`src/rtl/count_down_timer_if.sv`:
```
// Bus bundle for count_down_timer: control inputs toward the timer and
// count/status outputs back to the consumer.
interface count_down_timer_if #(
  parameter int WIDTH = 8
);
  logic             iStart;
  logic [WIDTH-1:0] iLoadVal;
  logic             iEnable;
  logic             iAck;
  logic [WIDTH-1:0] oCount;
  logic             oBusy;
  logic             oDone;
  logic             oTc;

  // Controller side: drives start/load/enable/ack, observes the timer.
  modport master (
    output iStart, iLoadVal, iEnable, iAck,
    input  oCount, oBusy, oDone, oTc
  );

  // Timer side.
  modport slave (
    input  iStart, iLoadVal, iEnable, iAck,
    output oCount, oBusy, oDone, oTc
  );
endinterface

```
`src/rtl/count_down_timer.sv`:
```
// count_down_timer: loadable, enable-gated down-counter with terminal-count
// pulse and a done flag held until acknowledged.
// Optional periodic mode: define COUNT_DOWN_TIMER_AUTO_RELOAD_EN to reload
// from the captured period instead of stopping at zero.
module count_down_timer #(
  parameter int WIDTH = 8
) (
  input  logic               iClock,
  input  logic               iReset,
  count_down_timer_if.slave  bus
);

  typedef enum logic [1:0] {
    IDLE = 2'd0,
    RUN  = 2'd1,
    DONE = 2'd2
  } state_t;

  localparam logic [WIDTH-1:0] ZERO = '0;
  localparam logic [WIDTH-1:0] ONE  = {{(WIDTH-1){1'b0}}, 1'b1};

  state_t           state_q, state_d;
  logic [WIDTH-1:0] count_q, count_d;
  logic             tc_q, tc_d;

`ifdef COUNT_DOWN_TIMER_AUTO_RELOAD_EN
  logic [WIDTH-1:0] period_q, period_d;
  logic             sticky_q, sticky_d;
  logic             reload_evt;
`endif

  // State and datapath registers, cleared asynchronously by iReset.
  always_ff @(posedge iClock or negedge iReset) begin
    if (!iReset) begin
      state_q  <= IDLE;
      count_q  <= ZERO;
      tc_q     <= 1'b0;
`ifdef COUNT_DOWN_TIMER_AUTO_RELOAD_EN
      period_q <= ZERO;
      sticky_q <= 1'b0;
`endif
    end else begin
      // NOTE: non-blocking so every register samples the pre-edge values.
      state_q  <= state_d;
      count_q  <= count_d;
      tc_q     <= tc_d;
`ifdef COUNT_DOWN_TIMER_AUTO_RELOAD_EN
      period_q <= period_d;
      sticky_q <= sticky_d;
`endif
    end
  end

  // Next-state and next-count decode; iStart overrides everything else.
  always_comb begin
    // NOTE: defaults first so no path leaves a variable unassigned (no latch).
    state_d = state_q;
    count_d = count_q;
    tc_d    = 1'b0;
`ifdef COUNT_DOWN_TIMER_AUTO_RELOAD_EN
    period_d   = period_q;
    sticky_d   = sticky_q;
    reload_evt = 1'b0;
`endif

    if (bus.iStart) begin
      // Accepted in every state; an abandoned count produces no pulse.
`ifdef COUNT_DOWN_TIMER_AUTO_RELOAD_EN
      period_d = bus.iLoadVal;
`endif
      if (bus.iLoadVal == ZERO) begin
        count_d = ZERO;
        tc_d    = 1'b1;
        state_d = DONE;
      end else begin
        count_d = bus.iLoadVal;
        state_d = RUN;
      end
    end else begin
      unique case (state_q)
        IDLE: begin
          state_d = IDLE;
        end
        RUN: begin
          if (bus.iEnable) begin
            if (count_q > ONE) begin
              count_d = count_q - ONE;
            end else begin
              // Terminal step; a zero count here is treated the same so the
              // counter can never wrap below zero.
              tc_d = 1'b1;
`ifdef COUNT_DOWN_TIMER_AUTO_RELOAD_EN
              count_d    = period_q;
              reload_evt = 1'b1;
`else
              count_d = ZERO;
              state_d = DONE;
`endif
            end
          end
        end
        DONE: begin
          count_d = ZERO;
          if (bus.iAck) begin
            state_d = IDLE;
          end
        end
        default: begin
          state_d = IDLE;
          count_d = ZERO;
        end
      endcase
    end

`ifdef COUNT_DOWN_TIMER_AUTO_RELOAD_EN
    // A fresh reload event wins over a simultaneous acknowledge.
    if (reload_evt) begin
      sticky_d = 1'b1;
    end else if (bus.iAck) begin
      sticky_d = 1'b0;
    end
`endif
  end

  assign bus.oCount = count_q;
  assign bus.oBusy  = (state_q == RUN);
  assign bus.oTc    = tc_q;
`ifdef COUNT_DOWN_TIMER_AUTO_RELOAD_EN
  assign bus.oDone  = (state_q == DONE) || sticky_q;
`else
  assign bus.oDone  = (state_q == DONE);
`endif

  // Structural invariants of the counter.
  a_done_holds_zero : assert property (@(posedge iClock) disable iff (!iReset)
    (state_q == DONE) |-> (count_q == ZERO));
  a_run_nonzero : assert property (@(posedge iClock) disable iff (!iReset)
    (state_q == RUN) |-> (count_q != ZERO));
`ifndef COUNT_DOWN_TIMER_AUTO_RELOAD_EN
  a_tc_at_zero : assert property (@(posedge iClock) disable iff (!iReset)
    tc_q |-> (count_q == ZERO));
`endif

endmodule

```
`src/flat_wrapper.sv`:
```
// flat-port wrapper written by rule: the top's interface ports become plain ports
module count_down_timer_flat 
#(
  parameter int WIDTH = 8
)
  (iClock, iReset, bus_iStart, bus_iLoadVal, bus_iEnable, bus_iAck, bus_oCount, bus_oBusy, bus_oDone, bus_oTc);
  count_down_timer_if #(.WIDTH(WIDTH)) bus_i ();
  input  logic iClock;
  input  logic iReset;
  input wire logic [$bits(bus_i.iStart)-1:0] bus_iStart;
  input wire logic [$bits(bus_i.iLoadVal)-1:0] bus_iLoadVal;
  input wire logic [$bits(bus_i.iEnable)-1:0] bus_iEnable;
  input wire logic [$bits(bus_i.iAck)-1:0] bus_iAck;
  output wire logic [$bits(bus_i.oCount)-1:0] bus_oCount;
  output wire logic [$bits(bus_i.oBusy)-1:0] bus_oBusy;
  output wire logic [$bits(bus_i.oDone)-1:0] bus_oDone;
  output wire logic [$bits(bus_i.oTc)-1:0] bus_oTc;
  assign bus_i.iStart = bus_iStart;
  assign bus_i.iLoadVal = bus_iLoadVal;
  assign bus_i.iEnable = bus_iEnable;
  assign bus_i.iAck = bus_iAck;
  assign bus_oCount = bus_i.oCount;
  assign bus_oBusy = bus_i.oBusy;
  assign bus_oDone = bus_i.oDone;
  assign bus_oTc = bus_i.oTc;
  count_down_timer #(.WIDTH(WIDTH)) u_core (.iClock(iClock), .iReset(iReset), .bus(bus_i));
endmodule
```
`config.mk`:
```
export PLATFORM = asap7
export DESIGN_NAME = count_down_timer_flat
export DESIGN_NICKNAME = d
export VERILOG_FILES = /design/src/rtl/count_down_timer_if.sv /design/src/rtl/count_down_timer.sv /design/src/flat_wrapper.sv
export SDC_FILE = /design/constraint.sdc
export NUM_CORES = 1
export LEC_CHECK = 0
export BUFFER_PORTS_ARGS = -buffer_cell BUFx4_ASAP7_75t_R
export CORE_MARGIN = 1.2
export CORE_UTILIZATION = 30
export CORNER = BC
export CTS_CLUSTER_SIZE = 25
export DETAILED_ROUTE_END_ITERATION = 6
export GPL_ROUTABILITY_DRIVEN = 0
export PLACE_DENSITY = 0.51
export SYNTH_ARGS = -nofsm -noshare
export SYNTH_HDL_FRONTEND = slang
export SYNTH_SLANG_ARGS = --single-unit
```
`constraint.sdc`:
```
# times in ps, capacitances in fF
create_clock -name iClock -period 170 [get_ports iClock]
set_input_delay 25.5 -clock iClock [delete_from_list [all_inputs] [get_ports iClock]]
set_output_delay 25.5 -clock iClock [all_outputs]
set_load 0.5 [all_outputs]
```
[Word-level counts from Yosys, hierarchy flattened]
Index checks and enable logic that the tools add are counted.
Storage, ports and cells
  flip-flop bits (word level): 11
  output and inout port bits: 11
  logic and storage cells: 31
  bits of input ports: 13
Operators by class
  $lt $le $gt $ge: 1
  $add $sub $neg: 1
  reductions and logical operators: 4
  mux-type cells: 16
  equality and inequality tests: 6
Operator list (number)
  two-way mux 8 bit: 4
  one-hot mux 8 bit (2 select lines): 1
  two-way mux 2 bit: 5
  inequality test 3 bit, second input constant: 3
  > comparator 8 x 1 -> 1 bit, second input constant: 1
  logical NOT 8 bit: 1
  subtractor 8 x 1 -> 8 bit, second input constant: 1
  two-way mux 1 bit: 5
  one-hot mux 2 bit (2 select lines): 1
  AND reduction 3 bit: 1
  == test 2 x 1 -> 1 bit, second input constant: 1
  == test 2 bit, second input constant: 1
  logical NOT 2 bit: 1
  inequality test 2 bit, second input constant: 1
  AND reduction 2 bit: 1

[Longest topological paths before layout]
Gate-level depths: netlist (run 1).
  word-level depth: 5
  depth in mapped cells: 5

[Worst setup path after synthesis (run 1)]
OpenSTA, ideal clock, no wires.
  kind: reg2reg
  start point: register u_core.count_q[1] (netlist: u_core.bus.oCount[1])
  end point: register u_core.count_q[5] (netlist: u_core.bus.oCount[5])
  arrival time: 146.7 ps
  period minus slack after synthesis: 161.6 ps
  path slack: 8.4 ps
  cell stages (with the launch flop): 5
  data required time: 155.2 ps
  cell sequence: DFFASRHQNx1 -> AND5x2 -> XNOR2x2 -> AND4x1 -> AO221x2
Between the ends
  longest elaborated chain between the ends: 5
Ends and longest elaborated chain
  start: declaration: RTL line count_down_timer.sv:23  | logic [WIDTH-1:0] count_q, count_d;
  start signal: assignment: RTL line count_down_timer.sv:45  | count_q <= count_d;
  subtractor 8 x 1 -> 8 bit / > comparator 8 x 1 -> 1 bit (equally long branches): RTL line count_down_timer.sv:87, count_down_timer.sv:86
  two-way mux 8 bit (*): RTL line count_down_timer.sv:86  | if (count_q > ONE) begin
  two-way mux 8 bit (*): RTL line count_down_timer.sv:85  | if (bus.iEnable) begin
  one-hot mux 8 bit (2 select lines) (*): RTL line count_down_timer.sv:80  | unique case (state_q)
  two-way mux 8 bit (*): RTL line count_down_timer.sv:66  | if (bus.iStart) begin
Mark *: on every way between the ends. The rest lies on a longest branch, timed or not. The select of a mux whose other input is x is not followed.
A chain may end at the register's enable or synchronous reset.

[Final worst setup path (run 1)]
  start point: register u_core.state_q[0]
  end point: register u_core.count_q[6] (netlist: u_core.bus.oCount[6])
Between the ends
  longest elaborated chain between the ends: 3
Ends and longest elaborated chain
  start: declaration: RTL line count_down_timer.sv:22  | state_t state_q, state_d;
  start signal: assignment: RTL line count_down_timer.sv:44  | state_q <= state_d;
  == test 2 x 1 -> 1 bit / logical NOT 2 bit (equally long branches): RTL line count_down_timer.sv:80
  one-hot mux 8 bit (2 select lines), or another cell as far along: RTL line count_down_timer.sv:80
  two-way mux 8 bit / AND reduction 2 bit (equally long branches)
Parallel ways exist; a longest one is shown, timed or not.

==> flow_results.xml, run 1 <==
<?xml version="1.0" encoding="UTF-8"?>
<metrics>
  <group name="power_and_ir_drop">
    <metric name="power.density_cell_area" unit="mW/mm2">18300</metric>
    <metric name="vdd_ir_drop_max" unit="mV">4.02</metric>
    <metric name="power_leakage" unit="nW">7.98</metric>
  </group>
  <group name="global_routing">
    <metric name="groute.usage.overall" unit="%">4.97</metric>
    <metric name="first_global_vias" unit="">954</metric>
    <metric name="grt_max_degree" unit="">14</metric>
    <metric name="grt_pass1_wl" unit="um">426</metric>
    <metric name="gr-total-overflow" unit="">0</metric>
  </group>
  <group name="setup_path">
    <metric name="slowest_cell_delay_on_critical_path" unit="ps">50</metric>
    <metric name="critical_path_peak_fanout" unit="">13</metric>
    <metric name="worst_setup_path_end_kind" unit="">flip-flop</metric>
    <metric name="worst-path-buf-inv" unit="">2</metric>
    <metric name="worst_path_class_setup" unit="">reg2reg</metric>
    <metric name="crit_path_start" unit="">u_core.state_q[0]</metric>
    <metric name="timing.critical_path.slowest_stage_cell" unit="">DFFASRHQNx1_ASAP7_75t_R</metric>
    <metric name="crit-reg2reg-launch" unit="">u_core.state_q[0]</metric>
    <metric name="cp.arrival" unit="ps">179</metric>
    <metric name="worst_path_dominant_cell_family" unit="">simple AND/OR/NAND/NOR gates</metric>
    <metric name="critPathRequiredTime" unit="ps">188</metric>
    <metric name="cp_cell_sequence" unit="">INVx1, AND3x1, BUFx6f, AND5x1, OR3x2</metric>
    <metric name="setup.reg_to_reg.worst_slack" unit="ps">8</metric>
    <metric name="setup.worst_path.start_class" unit="">flip-flop</metric>
  </group>
  <group name="clock_network">
    <metric name="post_cts_resize_count" unit="">0</metric>
    <metric name="clock_latency" unit="ps">30</metric>
    <metric name="cts_buffers" unit="">3</metric>
    <metric name="cts_root_buffer" unit="">BUFx2_ASAP7_75t_R</metric>
    <metric name="clk_pin_slew" unit="ps">17</metric>
    <metric name="tritoncts" unit="">done</metric>
    <metric name="cts_buffer_depth" unit="">2</metric>
    <metric name="htreeDepth" unit="">1</metric>
    <metric name="cts_sinks" unit="">11</metric>
  </group>
  <group name="sta">
    <metric name="maxClockFrequency" unit="MHz">6180</metric>
    <metric name="worst_margin_pin_slew" unit="ps">50.3</metric>
    <metric name="drv_slew" unit="">0</metric>
    <metric name="hold_viol_final" unit="">0</metric>
    <metric name="finalClockSkew" unit="ps">1.59</metric>
    <metric name="hold_slack" unit="ps">5.30</metric>
    <metric name="setup_viol" unit="">0</metric>
    <metric name="finalWorstPathRequiredPeriod" unit="ps">162</metric>
    <metric name="maxSlewHeadroom" unit="%">84.3</metric>
    <metric name="setup_tns" unit="ps">0</metric>
    <metric name="min_period_over_period" unit="%">95.2</metric>
    <metric name="rsz0062_at_grt" unit="">no</metric>
  </group>
  <group name="synthesis">
    <metric name="synth_top_cells_by_area" unit="">DFFASRHQNx1_ASAP7_75t_R, AND3x1_ASAP7_75t_R, AO22x1_ASAP7_75t_R</metric>
    <metric name="post_synth.cell_area_avg" unit="um2">0.132</metric>
    <metric name="yosysWarningCount" unit="">1</metric>
    <metric name="postSynth.asyncResetShare" unit="%">100</metric>
    <metric name="synthesis.area" unit="um2">10.8</metric>
    <metric name="synth_top_flop_cell" unit="">DFFASRHQNx1_ASAP7_75t_R</metric>
    <metric name="seq_area_frac_synth" unit="%">38.5</metric>
    <metric name="yosys.cell_types.count" unit="">26</metric>
    <metric name="netlist.top_cell.by_area" unit="">DFFASRHQNx1_ASAP7_75t_R</metric>
    <metric name="commonest_cells_in_the_netlist" unit="">INVx1_ASAP7_75t_R, DFFASRHQNx1_ASAP7_75t_R, AND3x1_ASAP7_75t_R, AND2x2_ASAP7_75t_R, AO22x1_ASAP7_75t_R</metric>
    <metric name="postSynthRegisterBits" unit="">11</metric>
    <metric name="synth_top_area_share" unit="%">38.5</metric>
    <metric name="synth.most_common_cell" unit="">INVx1_ASAP7_75t_R</metric>
    <metric name="netlist_instances" unit="">82</metric>
  </group>
  <group name="layout">
    <metric name="fill_cells" unit="">188</metric>
    <metric name="n_antenna_cell" unit="">0</metric>
    <metric name="synthToLayoutAreaGrowth" unit="%">45.9</metric>
    <metric name="share_of_layout_cells_above_drive_strength_1" unit="%">39.7</metric>
    <metric name="finalNonFillerCells" unit="">168</metric>
    <metric name="design.final.nets" unit="">140</metric>
  </group>
  <group name="run">
    <metric name="max-cap-violations" unit="">0</metric>
  </group>
  <group name="routing">
    <metric name="postRouteWirelength" unit="um">272</metric>
    <metric name="routed_via_density" unit="">5.91</metric>
    <metric name="remaining_drc_errors" unit="">0</metric>
    <metric name="vias" unit="">993</metric>
    <metric name="detail-route-antenna-nets" unit="">0</metric>
    <metric name="drt_first_pass_iters" unit="">2</metric>
    <metric name="drt_iter0_drc" unit="">14</metric>
    <metric name="post_drt_wl_per_cell" unit="um">1.62</metric>
  </group>
  <group name="floorplan">
    <metric name="placement_rows" unit="">21</metric>
    <metric name="die-height" unit="um">8.41</metric>
    <metric name="pin_count" unit="">24</metric>
    <metric name="die_area" unit="um2">70.7</metric>
    <metric name="core" unit="um2">33.7</metric>
    <metric name="die_w" unit="um">8.41</metric>
    <metric name="initial_utilization" unit="%">32.2</metric>
  </group>
  <group name="placed_design">
    <metric name="place_hpwl" unit="um">218</metric>
    <metric name="port_buffers" unit="">23</metric>
    <metric name="place.detailed.instances" unit="">163</metric>
  </group>
  <group name="worst_hold_path">
    <metric name="hold_path_class" unit="">in2async</metric>
  </group>
  <group name="status">
    <metric name="run_status" unit="">complete, no violations</metric>
  </group>
</metrics>
## metrics by stage
stage | total power, mW | setup WS [ps] | cell area [um2] | utilization [%]
6_report | 0.289 | 8.23 | 15.8 | 46.9
5_1_grt | 0.302 | 3.51 | 15.8 | 46.9
4_1_cts | 0.291 | 9.16 | 15.8 | 46.9
3_5_place_dp | 0.224 | 11.0 | 15.4 | 45.8
3_3_place_gp | 0.225 | 11.3 | 15.4 | 45.8
2_1_floorplan | 0.170 | 8.44 | 11.3 | -
## final timing paths
kind | to | cells after the start
worst max-delay path | u_core.bus.oCount[6] | 5
worst min register to register | u_core.bus.oCount[7] | 2
max in group asynchronous | u_core.bus.oCount[0] | 2
worst min-delay path | u_core.bus.oCount[6] | 2
worst max register to register | u_core.bus.oCount[6] | 5
min in group iClock | u_core.bus.oCount[7] | 2
## cells by family after synthesis
group,after synthesis,share of synthesized area (%)
buf+inv,17,7.54
compound gates,16,18.8
flops,11,38.5
simple gates,36,33.2
xor+xnor,1,1.48
other cells,1,0.404
## registers in the layout, indices dropped and copies added (netlist names)
| name | count |
|---|---|
| u_core.bus.oTc | 1 |
| u_core.state_q | 2 |
| u_core.bus.oCount | 8 |
## per-layer routing
metal | wire length [um] | global-route usage, % | vias up
M1 | - | - | 380
M2 | 101 | 10.7 | 528
M3 | 128 | 9.09 | 59
M4 | 17 | 1.73 | 26
M5 | 24 | 2.99 | 0
M6 | 0 | 0 | 0
M7 | 0 | 0 | -
## final cells by class
class	count	area [um2]	area share [%]
clock buffers	4	0.292	1.85
repair buffers	32	3.18	20.1
well taps	42	1.22	7.75
tie cells	11	0.481	3.04
inverters	15	0.656	4.15
multi-input cells	53	5.80	36.7
flip-flops and latches	11	4.17	26.4
## cells in the final DEF, fill, tap and decap left out
master	instances
NAND2x1_ASAP7_75t_R	3
NOR2x1_ASAP7_75t_R	2
AND4x2_ASAP7_75t_R	1
AO21x1_ASAP7_75t_R	2
AO221x2_ASAP7_75t_R	1
AND4x1_ASAP7_75t_R	4
XNOR2x2_ASAP7_75t_R	1
OA21x2_ASAP7_75t_R	2
AO211x2_ASAP7_75t_R	1
OR4x1_ASAP7_75t_R	2
OA211x2_ASAP7_75t_R	1
BUFx4_ASAP7_75t_R	23
AO32x1_ASAP7_75t_R	3
BUFx6f_ASAP7_75t_R	1
AO221x1_ASAP7_75t_R	1
BUFx3_ASAP7_75t_R	7
OR3x1_ASAP7_75t_R	4
AND3x1_ASAP7_75t_R	9
AND5x2_ASAP7_75t_R	1
AO22x1_ASAP7_75t_R	5
TIEHIx1_ASAP7_75t_R	11
AND5x1_ASAP7_75t_R	3
AND2x2_ASAP7_75t_R	5
DFFASRHQNx1_ASAP7_75t_R	11
OR3x2_ASAP7_75t_R	1
BUFx2_ASAP7_75t_R	5
OR5x1_ASAP7_75t_R	1
INVx1_ASAP7_75t_R	15
## report_power, final
part	total (mW)	internal (mW)	switching [mW]
clock	0.0663	0.0313	0.0351
sequential	0.100	0.0886	0.0119
combinational	0.122	0.0709	0.0514
## repair_timing
| action | 4_1_cts | 5_1_grt |
|---|---|---|
| hold buffers | 1 | 0 |
| setup buffers | 0 | 0 |
| hold endpoints to repair | 11 | 0 |
| endpoints found under the setup margin | 0 | 0 |
No activity file was read; power rests on OpenSTA's default activity.
==> run 2: changes to the inputs <==
--- a/config.mk
+++ b/config.mk
@@ -5,14 +5,14 @@
 export SDC_FILE = /design/constraint.sdc
 export NUM_CORES = 1
 export LEC_CHECK = 0
-export BUFFER_PORTS_ARGS = -buffer_cell BUFx4_ASAP7_75t_R
 export CORE_MARGIN = 1.2
 export CORE_UTILIZATION = 30
 export CORNER = BC
 export CTS_CLUSTER_SIZE = 25
 export DETAILED_ROUTE_END_ITERATION = 6
+export DONT_BUFFER_PORTS = 1
 export GPL_ROUTABILITY_DRIVEN = 0
-export PLACE_DENSITY = 0.51
+export PLACE_DENSITY = 0.45
 export SYNTH_ARGS = -nofsm -noshare
 export SYNTH_HDL_FRONTEND = slang
 export SYNTH_SLANG_ARGS = --single-unit
==> run 2 against run 1 <==
  * Design area fell by 14%
  * Largest power group is now sequential cells
  * Worst hold slack got worse by 3.0 ps
  * Critical path depth did not move
  * Final cell count fell by 12%
  * Setup slack improved by 1.9 ps
  * Critical path type unchanged
  * Clock skew barely moved
==> flow_results.xml, run 2 (synthesis results as in run 1) <==
<?xml version="1.0" encoding="UTF-8"?>
<metrics>
  <group name="status">
    <metric name="run_status" unit="">complete, no violations</metric>
  </group>
  <group name="layout">
    <metric name="share_of_layout_cells_above_drive_strength_1" unit="%">29.2</metric>
    <metric name="multi_input_combinational_cell_area" unit="um2">5.82</metric>
    <metric name="design.final.nets" unit="">120</metric>
    <metric name="flip_flop_count_of_the_largest_register_all_copies_and_words_added" unit="">8</metric>
    <metric name="n_antenna_cell" unit="">0</metric>
    <metric name="final_cell_mix" unit="">INVx1_ASAP7_75t_R, DFFASRHQNx1_ASAP7_75t_R, TIEHIx1_ASAP7_75t_R</metric>
    <metric name="synthToLayoutAreaGrowth" unit="%">25.7</metric>
    <metric name="layout_commonest_cell" unit="">INVx1_ASAP7_75t_R</metric>
    <metric name="fin_util" unit="%">40.4</metric>
    <metric name="register_area" unit="um2">4.17</metric>
    <metric name="finalNonFillerCells" unit="">148</metric>
    <metric name="fill_cells" unit="">184</metric>
  </group>
  <group name="floorplan">
    <metric name="die-height" unit="um">8.41</metric>
    <metric name="pin_count" unit="">24</metric>
    <metric name="initial_utilization" unit="%">32.2</metric>
    <metric name="die_w" unit="um">8.41</metric>
    <metric name="die_area" unit="um2">70.7</metric>
    <metric name="core" unit="um2">33.7</metric>
    <metric name="placement_rows" unit="">21</metric>
  </group>
  <group name="placed_design">
    <metric name="place_hpwl" unit="um">208</metric>
    <metric name="place.detailed.instances" unit="">139</metric>
    <metric name="port_buffers" unit="">0</metric>
  </group>
  <group name="sta">
    <metric name="min_period_over_period" unit="%">94.1</metric>
    <metric name="setup_tns" unit="ps">0</metric>
    <metric name="rsz0062_at_grt" unit="">no</metric>
    <metric name="setup_viol" unit="">0</metric>
    <metric name="finalWorstPathRequiredPeriod" unit="ps">160</metric>
    <metric name="finalClockSkew" unit="ps">1.62</metric>
    <metric name="maxClockFrequency" unit="MHz">6250</metric>
    <metric name="drv_slew" unit="">0</metric>
    <metric name="hold_viol_final" unit="">0</metric>
    <metric name="maxSlewHeadroom" unit="%">85.1</metric>
    <metric name="worst_margin_pin_slew" unit="ps">47.8</metric>
  </group>
  <group name="routing">
    <metric name="drt_first_pass_iters" unit="">2</metric>
    <metric name="routed_via_density" unit="">6.24</metric>
    <metric name="post_drt_wl_per_cell" unit="um">1.82</metric>
    <metric name="detail-route-antenna-nets" unit="">0</metric>
    <metric name="vias" unit="">924</metric>
    <metric name="remaining_drc_errors" unit="">0</metric>
    <metric name="drt_iter0_drc" unit="">23</metric>
    <metric name="postRouteWirelength" unit="um">270</metric>
  </group>
  <group name="setup_path">
    <metric name="cp.arrival" unit="ps">187</metric>
    <metric name="critPathRequiredTime" unit="ps">197</metric>
    <metric name="setup.worst_path.start_class" unit="">flip-flop</metric>
    <metric name="worst_setup_path_end_kind" unit="">flip-flop</metric>
    <metric name="critical_path_peak_fanout" unit="">3</metric>
    <metric name="worst_path_class_setup" unit="">reg2reg</metric>
  </group>
  <group name="clock_network">
    <metric name="cts_sinks" unit="">11</metric>
    <metric name="cts_setup_buffers" unit="">0</metric>
    <metric name="clk_pin_slew" unit="ps">16</metric>
    <metric name="clock_latency" unit="ps">30</metric>
    <metric name="htreeDepth" unit="">1</metric>
    <metric name="cts_buffers" unit="">3</metric>
    <metric name="cts_buffer_depth" unit="">2</metric>
    <metric name="tritoncts" unit="">done</metric>
    <metric name="cts_root_buffer" unit="">BUFx2_ASAP7_75t_R</metric>
  </group>
  <group name="global_routing">
    <metric name="first_global_vias" unit="">845</metric>
    <metric name="grt_max_degree" unit="">14</metric>
    <metric name="grt_pass1_wl" unit="um">413</metric>
    <metric name="groute.usage.overall" unit="%">4.89</metric>
    <metric name="gr-total-overflow" unit="">0</metric>
  </group>
  <group name="run">
    <metric name="max-cap-violations" unit="">0</metric>
  </group>
  <group name="power_and_ir_drop">
    <metric name="report.power.total" unit="mW">0.258</metric>
    <metric name="vdd_ir_drop_max" unit="mV">3.09</metric>
    <metric name="power_leakage" unit="nW">6.29</metric>
    <metric name="power.density_cell_area" unit="mW/mm2">19000</metric>
  </group>
  <group name="worst_hold_path">
    <metric name="hold_path_class" unit="">in2reg</metric>
  </group>
</metrics>
-- run 2: metal layers --
metal / track usage [%] / up-vias / wire (um) / share of wire (%)
M7: 0 / - / 0 / 0
M3: 8.26 / 73 / 114 / 42
M1: - / 340 / - / -
M4: 2.92 / 18 / 31 / 11
M5: 2.80 / 0 / 25 / 9.3
M6: 0 / 0 / 0 / 0
M2: 10.4 / 493 / 98 / 36
-- run 2: power by group --
part           internal [mW]  leakage [nW]  switching, mW  total [mW]
Combinational         0.0470          4.87         0.0465      0.0935
Clock                 0.0312         0.174         0.0343      0.0655
Sequential            0.0886          1.25         0.0106      0.0992
-- run 2: area by class of cell --
class                           instances  share of cell area (%)
Clock buffer                            4                    2.14
Inverter                               15                    4.82
Multi-Input combinational cell         53                    42.7
Sequential cell                        11                    30.6
Tap cell                               42                    8.99
Tie cell                               11                    3.53
Timing Repair Buffer                   12                    7.17
-- run 2: timing repair --
item | in CTS | in global routing
hold endpoints to repair | 14 | 0
hold buffers | 5 | 0
endpoints found under the setup margin | 0 | 3
gates resized for setup | 0 | 1
-- run 2: per-stage QoR --
stage               hold WS, ps  cell area (um2)  setup slack [ps]
CTS                        1.66             13.6              3.68
detailed placement         8.94             12.9              7.06
global placement           8.91             12.9              8.89
finish                     2.27             13.6              10.1
floorplan                  8.60             11.3              8.44
global route              0.187             13.6              4.58
-- run 2: critical path, cell delays in order (launching register included) --
cell and delay [ps]:
DFFASRHQNx1_ASAP7_75t_R 49, AND5x2_ASAP7_75t_R 35, NAND2x1_ASAP7_75t_R 10, OR4x1_ASAP7_75t_R 26
AO32x1_ASAP7_75t_R 23, BUFx2_ASAP7_75t_R 13
-- run 2: worst paths after layout --
kind                                           start                    to  slack [ps]  depth (start not counted)
worst max register to register  u_core.bus.oCount[2]  u_core.bus.oCount[7]          10                          5
worst min-delay path                 bus_iLoadVal[5]  u_core.bus.oCount[5]           2                          1
worst max-delay path            u_core.bus.oCount[2]  u_core.bus.oCount[7]          10                          5
max in group asynchronous                     iReset  u_core.bus.oCount[7]         153                          2
min in group asynchronous                     iReset  u_core.bus.oCount[4]           7                          2
worst min register to register     u_core.state_q[0]        u_core.bus.oTc          61                          2
==> run 3: changes to the inputs <==
--- a/config.mk
+++ b/config.mk
@@ -5,6 +5,8 @@
 export SDC_FILE = /design/constraint.sdc
 export NUM_CORES = 1
 export LEC_CHECK = 0
+export CELL_PAD_IN_SITES_DETAIL_PLACEMENT = 1
+export CELL_PAD_IN_SITES_GLOBAL_PLACEMENT = 2
 export CORE_MARGIN = 1.2
 export CORE_UTILIZATION = 30
 export CORNER = BC
@@ -12,7 +14,7 @@
 export DETAILED_ROUTE_END_ITERATION = 6
 export DONT_BUFFER_PORTS = 1
 export GPL_ROUTABILITY_DRIVEN = 0
-export PLACE_DENSITY = 0.45
+export PLACE_DENSITY = 0.64
 export SYNTH_ARGS = -nofsm -noshare
 export SYNTH_HDL_FRONTEND = slang
 export SYNTH_SLANG_ARGS = --single-unit
==> run 3 against run 2 <==
  * Count of clock-buffer cells in the layout unchanged
  * Global-route usage up 0.14 points
  * Critical path depth unchanged
  * Non-clock buffer count unchanged
  * Total power about the same
  * Maximum frequency about the same
  * Critical path type unchanged
==> flow_results.xml, run 3 (synthesis results as in run 1) <==
<?xml version="1.0" encoding="UTF-8"?>
<metrics>
  <group name="placed_design">
    <metric name="place.detailed.instances" unit="">138</metric>
    <metric name="dpl-instance-area" unit="um2">12.9</metric>
    <metric name="port_buffers" unit="">0</metric>
    <metric name="place_hpwl" unit="um">214</metric>
  </group>
  <group name="setup_path">
    <metric name="cp.arrival" unit="ps">187</metric>
    <metric name="worst_path_dominant_cell_family" unit="">simple AND/OR/NAND/NOR gates</metric>
    <metric name="setup.worst_path.start_class" unit="">flip-flop</metric>
    <metric name="worst_setup_path_end_kind" unit="">flip-flop</metric>
    <metric name="worst_path_class_setup" unit="">reg2reg</metric>
    <metric name="critPathRequiredTime" unit="ps">197</metric>
    <metric name="cp_cell_sequence" unit="">AND5x2, NAND2x1, OR4x1, AO32x1, BUFx2</metric>
    <metric name="timing.critical_path.slowest_stage_cell" unit="">DFFASRHQNx1_ASAP7_75t_R</metric>
    <metric name="slowest_cell_delay_on_critical_path" unit="ps">48</metric>
    <metric name="worst-path-buf-inv" unit="">1</metric>
    <metric name="critical_path_peak_fanout" unit="">3</metric>
  </group>
  <group name="routing">
    <metric name="remaining_drc_errors" unit="">0</metric>
    <metric name="drt_first_pass_iters" unit="">2</metric>
    <metric name="post_drt_wl_per_cell" unit="um">1.82</metric>
    <metric name="vias" unit="">899</metric>
    <metric name="routed_via_density" unit="">6.07</metric>
    <metric name="drt_iter0_drc" unit="">7</metric>
    <metric name="detail-route-antenna-nets" unit="">0</metric>
    <metric name="postRouteWirelength" unit="um">270</metric>
  </group>
  <group name="layout">
    <metric name="final_cell_mix" unit="">INVx1_ASAP7_75t_R, DFFASRHQNx1_ASAP7_75t_R, TIEHIx1_ASAP7_75t_R</metric>
    <metric name="register_area" unit="um2">4.17</metric>
    <metric name="n_antenna_cell" unit="">0</metric>
    <metric name="share_of_layout_cells_above_drive_strength_1" unit="%">30.2</metric>
    <metric name="multi_input_combinational_cell_area" unit="um2">5.88</metric>
    <metric name="synthToLayoutAreaGrowth" unit="%">26.2</metric>
    <metric name="flip_flop_count_of_the_largest_register_all_copies_and_words_added" unit="">8</metric>
    <metric name="finalNonFillerCells" unit="">148</metric>
    <metric name="design.final.nets" unit="">120</metric>
    <metric name="layout_commonest_cell" unit="">INVx1_ASAP7_75t_R</metric>
    <metric name="post-route-cell-area" unit="um2">13.7</metric>
    <metric name="fill_cells" unit="">243</metric>
    <metric name="fin_util" unit="%">40.6</metric>
  </group>
  <group name="sta">
    <metric name="finalWorstPathRequiredPeriod" unit="ps">160</metric>
    <metric name="maxClockFrequency" unit="MHz">6260</metric>
    <metric name="rsz0062_at_grt" unit="">no</metric>
    <metric name="finalClockSkew" unit="ps">1.56</metric>
    <metric name="maxSlewHeadroom" unit="%">88.3</metric>
    <metric name="worst_margin_pin_slew" unit="ps">37.5</metric>
    <metric name="setup_viol" unit="">0</metric>
    <metric name="setup_tns" unit="ps">0</metric>
    <metric name="min_period_over_period" unit="%">94.0</metric>
    <metric name="hold_viol_final" unit="">0</metric>
    <metric name="drv_slew" unit="">0</metric>
  </group>
  <group name="power_and_ir_drop">
    <metric name="power.density_cell_area" unit="mW/mm2">18900</metric>
    <metric name="vdd_ir_drop_max" unit="mV">2.52</metric>
    <metric name="power_leakage" unit="nW">6.37</metric>
  </group>
  <group name="global_routing">
    <metric name="grt_pass1_wl" unit="um">426</metric>
    <metric name="grt_max_degree" unit="">14</metric>
    <metric name="gr-total-overflow" unit="">0</metric>
    <metric name="first_global_vias" unit="">912</metric>
    <metric name="groute.usage.overall" unit="%">5.03</metric>
  </group>
  <group name="clock_network">
    <metric name="tritoncts" unit="">done</metric>
    <metric name="cts_sinks" unit="">11</metric>
    <metric name="cts_buffers" unit="">3</metric>
    <metric name="htreeDepth" unit="">1</metric>
    <metric name="clock_latency" unit="ps">30</metric>
    <metric name="cts_root_buffer" unit="">BUFx2_ASAP7_75t_R</metric>
    <metric name="clk_pin_slew" unit="ps">15</metric>
    <metric name="cts_buffer_depth" unit="">2</metric>
  </group>
  <group name="floorplan">
    <metric name="pin_count" unit="">24</metric>
    <metric name="die-height" unit="um">8.41</metric>
    <metric name="die_area" unit="um2">70.7</metric>
    <metric name="initial_utilization" unit="%">32.2</metric>
    <metric name="core" unit="um2">33.7</metric>
    <metric name="die_w" unit="um">8.41</metric>
    <metric name="placement_rows" unit="">21</metric>
  </group>
  <group name="run">
    <metric name="max-cap-violations" unit="">0</metric>
  </group>
  <group name="status">
    <metric name="run_status" unit="">complete, no violations</metric>
  </group>
  <group name="worst_hold_path">
    <metric name="hold_path_class" unit="">in2reg</metric>
  </group>
</metrics>
==> run 3: report_power, final <==
group	internal [mW]	switching [mW]
registers	0.0887	0.0102
clock network	0.0312	0.0331
logic	0.0472	0.0478
==> run 3: per-layer routing <==
layer	up-vias	GRT usage, %	routed length (um)
M7	-	0	0
M6	0	0	0
M5	0	2.61	23
M4	25	2.80	28
M3	58	9.96	131
M2	476	9.41	88
M1	340	-	-
==> run 3: layout make-up <==
type	count	share of cell area (%)
Tie cell	11	3.52
Tap cell	42	8.96
Sequential cell	11	30.5
Multi-Input combinational cell	53	43.0
Inverter	15	4.80
Clock buffer	4	2.13
Timing Repair Buffer	12	7.14
==> run 3: through the flow <==
stage                     total power [mW]  hold WS (ps)  setup WS [ps]
final                                0.258          2.18           10.2
after global placement               0.188          8.88           4.16
after floorplan                      0.170          8.60           8.44
after CTS                            0.257          1.51           2.33
after global routing                 0.270         0.678           4.92
after detailed placement             0.188          8.91           3.09
==> run 3: worst paths after layout <==
path                                      startpoint                   end  slack [ps]  depth (start not counted)
min in group asynchronous                     iReset     u_core.state_q[0]           7                          2
worst max register to register  u_core.bus.oCount[2]  u_core.bus.oCount[7]          10                          5
max in group asynchronous                     iReset  u_core.bus.oCount[4]         153                          2
worst min-delay path                 bus_iLoadVal[5]  u_core.bus.oCount[5]           2                          1
worst max-delay path            u_core.bus.oCount[2]  u_core.bus.oCount[7]          10                          5
worst min register to register     u_core.state_q[0]        u_core.bus.oTc          60                          2
==> run 3: repair_timing <==
item | in CTS | in global routing
endpoints found under the hold margin | 14 | 0
setup endpoints to repair | 0 | 5
hold buffers | 5 | 0
gates resized for setup | 0 | 2
setup buffers | 0 | 1
==> run 3: worst register-to-register path: cells and delay by family (launching register included) <==
kind | cells | stage delay [ps]
buf+inv | 1 | 13
flops | 1 | 48
simple gates | 3 | 72
compound gates | 1 | 23
